### src/rtl/control_unit.sv
// Multicycle MIPS-style main controller: a Moore FSM that sequences fetch, decode
// and per-instruction execute/writeback, and produces all datapath control strobes.
module control_unit (
  input  logic       clk,
  input  logic       reset_n,
  input  logic [5:0] Op,
  input  logic [5:0] Funct,
  input  logic       Zero,
  output logic [2:0] ALUControl,
  output logic       IorD,
  output logic       MemWrite,
  output logic       IRWrite,
  output logic       RegDst,
  output logic       MemtoReg,
  output logic       RegWrite,
  output logic       ALUSrcA,
  output logic [1:0] ALUSrcB,
  output logic [1:0] PCSrc,
  output logic       PCEn,
  output logic [3:0] State
);

  typedef enum logic [3:0] {
    FETCH   = 4'd0,
    DECODE  = 4'd1,
    MEMADR  = 4'd2,
    MEMRD   = 4'd3,
    MEMWB   = 4'd4,
    MEMWR   = 4'd5,
    EXECUTE = 4'd6,
    ALUWB   = 4'd7,
    BEQ     = 4'd8,
    ADDIEX  = 4'd9,
    ADDIWB  = 4'd10,
    JUMP    = 4'd11
  } state_t;

  localparam logic [5:0] OP_LW    = 6'b100011;
  localparam logic [5:0] OP_SW    = 6'b101011;
  localparam logic [5:0] OP_RTYPE = 6'b000000;
  localparam logic [5:0] OP_BEQ   = 6'b000100;
  localparam logic [5:0] OP_ADDI  = 6'b001000;
  localparam logic [5:0] OP_J     = 6'b000010;

  state_t state;
  state_t next_state;

  logic pc_write;
  logic branch;
  logic ir_write;
  logic reg_write;
  logic mem_write;

  always_ff @(posedge clk or negedge reset_n) begin
    if (!reset_n) state <= FETCH;
    else          state <= next_state;
  end

  always_comb begin
    next_state = FETCH;
    case (state)
      FETCH:   next_state = DECODE;
      DECODE: begin
        case (Op)
          OP_LW, OP_SW: next_state = MEMADR;
          OP_RTYPE:     next_state = EXECUTE;
          OP_BEQ:       next_state = BEQ;
          OP_ADDI:      next_state = ADDIEX;
          OP_J:         next_state = JUMP;
          default:      next_state = FETCH;
        endcase
      end
      MEMADR:  next_state = (Op == OP_LW) ? MEMRD : MEMWR;
      MEMRD:   next_state = MEMWB;
      EXECUTE: next_state = ALUWB;
      ADDIEX:  next_state = ADDIWB;
      default: next_state = FETCH;
    endcase
  end

  // Decode state into strobes; only EXECUTE looks at an input (Funct).
  always_comb begin
    ALUControl = 3'b000;
    IorD       = 1'b0;
    mem_write  = 1'b0;
    ir_write   = 1'b0;
    RegDst     = 1'b0;
    MemtoReg   = 1'b0;
    reg_write  = 1'b0;
    ALUSrcA    = 1'b0;
    ALUSrcB    = 2'b00;
    PCSrc      = 2'b00;
    pc_write   = 1'b0;
    branch     = 1'b0;
    case (state)
      FETCH: begin
        ir_write   = 1'b1;
        pc_write   = 1'b1;
        ALUSrcB    = 2'b01;
        ALUControl = 3'b010;
      end
      DECODE: begin
        ALUSrcB    = 2'b11;
        ALUControl = 3'b010;
      end
      MEMADR, ADDIEX: begin
        ALUSrcA    = 1'b1;
        ALUSrcB    = 2'b10;
        ALUControl = 3'b010;
      end
      MEMRD: IorD = 1'b1;
      MEMWB: begin
        MemtoReg  = 1'b1;
        reg_write = 1'b1;
      end
      MEMWR: begin
        IorD      = 1'b1;
        mem_write = 1'b1;
      end
      EXECUTE: begin
        ALUSrcA = 1'b1;
        case (Funct)
          6'b100010: ALUControl = 3'b110;
          6'b100100: ALUControl = 3'b000;
          6'b100101: ALUControl = 3'b001;
          6'b101010: ALUControl = 3'b111;
          default:   ALUControl = 3'b010;
        endcase
      end
      ALUWB: begin
        RegDst    = 1'b1;
        reg_write = 1'b1;
      end
      BEQ: begin
        ALUSrcA    = 1'b1;
        ALUControl = 3'b110;
        PCSrc      = 2'b01;
        branch     = 1'b1;
      end
      ADDIWB: reg_write = 1'b1;
      JUMP: begin
        PCSrc    = 2'b10;
        pc_write = 1'b1;
      end
      default: ;
    endcase
  end

  // State-changing strobes are suppressed while reset is held.
  assign IRWrite  = ir_write & reset_n;
  assign RegWrite = reg_write & reset_n;
  assign MemWrite = mem_write & reset_n;
  assign PCEn     = (pc_write | (branch & Zero)) & reset_n;
  assign State    = state;

endmodule

### config.mk
export PLATFORM = asap7
export DESIGN_NAME = control_unit
export DESIGN_NICKNAME = d
export VERILOG_FILES = /design/src/rtl/control_unit.sv
export SDC_FILE = /design/constraint.sdc
export NUM_CORES = 1
export LEC_CHECK = 0
export ABC_AREA = 1
export ABC_CLOCK_PERIOD_IN_PS = 510
export BUFFER_PORTS_ARGS = -buffer_cell BUFx2_ASAP7_75t_R
export CORE_MARGIN = 1
export CORE_UTILIZATION = 40
export CORNER = WC
export DETAILED_ROUTE_END_ITERATION = 8
export PLACE_DENSITY = 0.78
export SYNTH_ARGS = -nofsm -noshare
export SYNTH_HDL_FRONTEND = slang
export SYNTH_SLANG_ARGS = --single-unit
### constraint.sdc
# times in ps, capacitances in fF
create_clock -name clk -period 510 [get_ports clk]
set_input_delay 76.5 -clock clk [delete_from_list [all_inputs] [get_ports clk]]
set_output_delay 76.5 -clock clk [all_outputs]
set_load 0.5 [all_outputs]
=== Yosys cells after proc, flatten, opt, wreduce, memory -nomap -nowiden ===
Index checks and enable logic that the tools add are counted.

* Word-level logic and storage cells: 52
* Memory bits (read-only): 0
* Bits in writable memories: 0
* Register bits after elaboration: 4
* Output and inout bits: 19
* Bits of input ports: 15
* Memories kept: 0
* Latch bits: 0

* Multiplexer cells: 16
* Shift-type cells: 0
* $add $sub $neg: 0
* $lt $le $gt $ge: 0
* Divide/modulo/power cells: 0
* Equality and inequality tests: 20
* Reduce and logical (&&, ||, !) cells: 9
* Bitwise operators: 6
* Multipliers: 0

{| class="wikitable"
|+ Operator list
! operator !! count
|-
| $eq 6x6->1 const B || 6
|-
| $pmux 4 s6 || 1
|-
| $pmux 4 s5 || 1
|-
| $eq 4x3->1 const B || 4
|-
| $eq 4x4->1 const B || 4
|-
| $pmux 3 s4 || 1
|-
| $mux 1 || 9
|-
| $pmux 3 s3 || 1
|-
| $eq 4x2->1 const B || 2
|-
| $reduce_or 2->1 || 4
|-
| $reduce_or 4->1 || 2
|-
| $eq 6x2->1 const B || 1
|-
| $eq 6x3->1 const B || 1
|-
| $eq 6x4->1 const B || 1
|-
| $logic_not 6->1 || 1
|-
| $pmux 2 s3 || 1
|-
| $and 1x1->1 || 5
|-
| $eq 4x1->1 const B || 1
|-
| $logic_not 4->1 || 1
|-
| $pmux 2 s2 || 1
|-
| $mux 3 || 1
|-
| $reduce_or 3->1 || 1
|-
| $or 1x1->1 || 1
|}

=== Depth between registers and ports, before layout ===
* Depth after elaboration: 5
* Gate-level depth with buffers: 7
* Gate-level depth less buffers: 7

=== Least setup slack after synthesis ===
Ideal clock, no wire load.

* Kind: reg2out
* Start point: register state[0], in the netlist State[0]
* End point: output ALUControl[0]
* Arrival time: 298.2 ps
* Path slack: 135.3 ps
* Path buffers: 0
* Cell stages (with the launch flop): 7
* Cells stage by stage: DFFASRHQNx1 > NAND2x2 > INVx3 > NAND2x2 > NOR2x1 > NAND2x1 > OAI21x1

* Word-level cells in the longest chain between the ends: 3

{| class="wikitable"
|+ Ends and longest elaborated chain
! what !! line !! RTL
|-
| start: declaration || 45 || <nowiki>state_t state;</nowiki>
|-
| start signal: assignment || 56 || <nowiki>else state <= next_state;</nowiki>
|-
| $eq 4x1->1, or another cell as far along || 95 || <nowiki>case (state)</nowiki>
|-
| $reduce_or 4->1 (no source line) || - ||
|-
| $pmux 3 s3 (*) || 95 ||
|-
| end: declaration || 9 || <nowiki>output logic [2:0] ALUControl,</nowiki>
|}

Every way passes the cells marked *; elsewhere a longest branch is shown, timed or not.

=== Worst setup path after layout ===
* Start point: register state[0], in the netlist State[0]
* End point: output ALUControl[2]

The elaborated chain is that of the path after synthesis.

==> metrics.txt <==
transition at the pin with the smallest max-transition slack 128 ps; Net Sw Frac 49.3%; P_int 31.1 uW; Routed WL per cell 1.20 um; floorplan core area 23.9 sq um; Row Count 18; power per cell area 4490 nW/um^2; async set-or-reset flop fraction in the synthesized netlist 100%; proportion of power drawn by flip-flops and latches 20.9%; Final min period 473 ps; cts bufs inserted 3; number of maximum-capacitance constraint violations 0; VDD IR-drop max 2.31 mV; worst slew margin relative to its limit 60.0%; complex-gate fraction of the synthesized area 15.6%; Pre-antenna DRT Iters 2; number of flip-flops in the largest register 4; First DRT Iteration DRCs 11; width of the chip 6.97 um; vias in the first global route 848; Buffers on Ports 33; final antenna-violating net count 0; number of distinct library cells after synthesis 20; outcome finished, final reports clean; post-synthesis register bit count 4; layout-stage area growth over the synthesis result 38.4%; top cell type's share of synthesized area 16.8%; setup repair after global routing missed its margin no; element type at the critical path start flop; number of hold-repair buffers added at the cts stage 0; average footprint of a synthesized cell 0.105 sq um; PnR Total Power 61.6 uW; Worst Path Class, Setup flop to primary output; clock tree from TritonCTS done; GR Overflow Total 0; max frequency 2120 MHz; drc violations 0; largest net degree at the start of global routing 9; clock transition at the registers of the reported paths 14 ps; Post-synth top flop DFFASRHQNx1_ASAP7_75t_R; Post-Route Skew 1.83 ps; M4 wire len 16 um; Area contributors post-synth NOR2x1_ASAP7_75t_R (17%), DFFASRHQNx1_ASAP7_75t_R (15%), NAND2x1_ASAP7_75t_R (8.8%); Vias 857; post-synthesis cell type with the largest combined area NOR2x1_ASAP7_75t_R; Routability Congestion 0.462; Mapped Area 9.90 sq um; Die Y 6.97 um; Hold Vio Cnt, Final 0; required arrival time at the worst endpoint 434 ps; Yosys Warn Count 1; buffer cell driving the clock tree root BUFx2_ASAP7_75t_R; Final setup violation count 0; depth of the CTS H-tree 1; M3 wire length 98 um; IO Count 34; fin. max-slew vios 0; clk sinks 4; Overall Global Routing Usage 5.32%; Detailed Place HPWL 190 um; detailed-routing wirelength on M2 80 um; share of post-route cells with drive strength above 1 42.1%; sequential element share of the synthesized area 15.3%; xor-xnor portion of the synthesized cell area 0%; Clk Latency, worst-skew pair 49 ps; Clock Tree Buf Depth 2; leakage 170 nW; Critical Path Fanout Max 4; die area 48.6 sq um; Data arrival, critical path 396 ps; number of cells upsized or downsized after cts 0; post-CTS setup buffer count 0; synthesized instance count 94; drt via density 5.07; antenna diode instance count 0; clock power share 11.7%; overall routed net length 202 um; worst min path class input port to async pin; first-pass GRT wire length 342 um; Simple-Gate Fraction of Synth Area 55.7%; total negative setup slack 0 ps; arithmetic-cell share of the synthesized area counting full adders, half adders and majority gates 0%; post-route fraction of the period consumed by the critical path 92.7%; nets@finish 150; combinational cell fraction of total power 67.4%; net switching power 30.3 uW; Worst setup EP type primary output; Starting Density 41.5%; main combinational cell family by area after synthesis simple AND/OR/NAND/NOR gates
[cells in the final DEF, fill, tap and decap left out]
master,count
AND2x2_ASAP7_75t_R,1
AND3x1_ASAP7_75t_R,2
AND4x1_ASAP7_75t_R,3
AO21x1_ASAP7_75t_R,6
AOI21x1_ASAP7_75t_R,2
BUFx2_ASAP7_75t_R,36
DFFASRHQNx1_ASAP7_75t_R,4
INVx1_ASAP7_75t_R,17
INVx2_ASAP7_75t_R,2
INVx3_ASAP7_75t_R,3
INVx4_ASAP7_75t_R,1
INVx6_ASAP7_75t_R,1
NAND2x1_ASAP7_75t_R,10
NAND2x2_ASAP7_75t_R,5
NAND3x1_ASAP7_75t_R,5
NAND3x2_ASAP7_75t_R,1
NOR2x1_ASAP7_75t_R,19
NOR2x2_ASAP7_75t_R,4
OA21x2_ASAP7_75t_R,2
OAI21x1_ASAP7_75t_R,5
TIEHIx1_ASAP7_75t_R,4
[Yosys cell counts, drive strengths merged (2+ instances only)]
library cell and count:
AOI21 2, AO21 6, OAI21 5, NOR2 23, AND3 2, NAND2 15, DFFASRHQN 4, NAND3 6
INV 24, AND4 3, OA21 2
[per-stage QoR]
step | hold WS [ps] | util [%] | area [sq um] | worst slack [ps] | cells
3_5_place_dp | 77.2 | 56.5 | 13.5 | 91.7 | 166
2_1_floorplan | 48.3 | - | 10.0 | 135 | 97
6_report | 25.7 | 57.4 | 13.7 | 37.4 | 169
4_1_cts | 25.5 | 57.4 | 13.7 | 37.3 | 169
5_1_grt | 23.8 | 57.4 | 13.7 | 24.1 | 169
3_3_place_gp | 76.8 | 56.5 | 13.5 | 97.7 | 166
[kinds of logic (layout without fill, tap and decap cells)]
| kind of cell | Yosys count | count (layout) |
|---|---|---|
| other | 1 | 4 |
| and+or+nand+nor | 50 | 50 |
| AOI/OAI and AO/OA | 15 | 15 |
| DFF | 4 | 4 |
| buffers and inverters | 24 | 60 |
[final timing paths]
| kind | endpoint | slack [ps] | cells after the start | start |
|---|---|---|---|---|
| max | ALUControl[2] | 37 | 7 | State[0] |
| min | State[2] | 26 | 1 | reset_n |
| max reg2reg | State[2] | 165 | 6 | State[1] |
| min reg2reg | State[0] | 169 | 4 | State[3] |
| max in group asynchronous | State[0] | 470 | 1 | reset_n |
| min in group clk | State[3] | 91 | 4 | Op[2] |
[critical path, cell delays in order, from the launching register on]
cell and delay, ps:
DFFASRHQNx1_ASAP7_75t_R 137, NAND2x2_ASAP7_75t_R 58, INVx3_ASAP7_75t_R 20, NAND2x2_ASAP7_75t_R 30
INVx3_ASAP7_75t_R 23, NAND3x2_ASAP7_75t_R 25, OAI21x1_ASAP7_75t_R 20, BUFx2_ASAP7_75t_R 31
[area by class of cell]
class                           count  area (sq um)
Clock buffer                        3         0.219
Fill cell                         146          10.2
Inverter                           24          1.28
Multi-Input combinational cell     65          7.06
Sequential cell                     4          1.52
Tap cell                           36          1.05
Tie cell                            4         0.175
Timing Repair Buffer               33          2.41
[layer usage]
layer  track usage, %  share of wire (%)
M4               1.79                7.9
M5               2.00                3.5
M3               10.9                 49
M6                  0                  0
M7                  0                  0
M2               11.1                 40
[power groups by stage]
| stage | Combinational (mW) | Clock, mW | Sequential [mW] |
|---|---|---|---|
| 2_1_floorplan | 0.0295 | 0 | 0.0127 |
| 3_3_place_gp | 0.0414 | 0 | 0.0128 |
| 3_5_place_dp | 0.0418 | 0 | 0.0129 |
| 4_1_cts | 0.0419 | 0.00730 | 0.0129 |
| 5_1_grt | 0.0438 | 0.00784 | 0.0130 |
| 6_report | 0.0415 | 0.00721 | 0.0129 |
No activity file was read; power rests on OpenSTA's default activity.
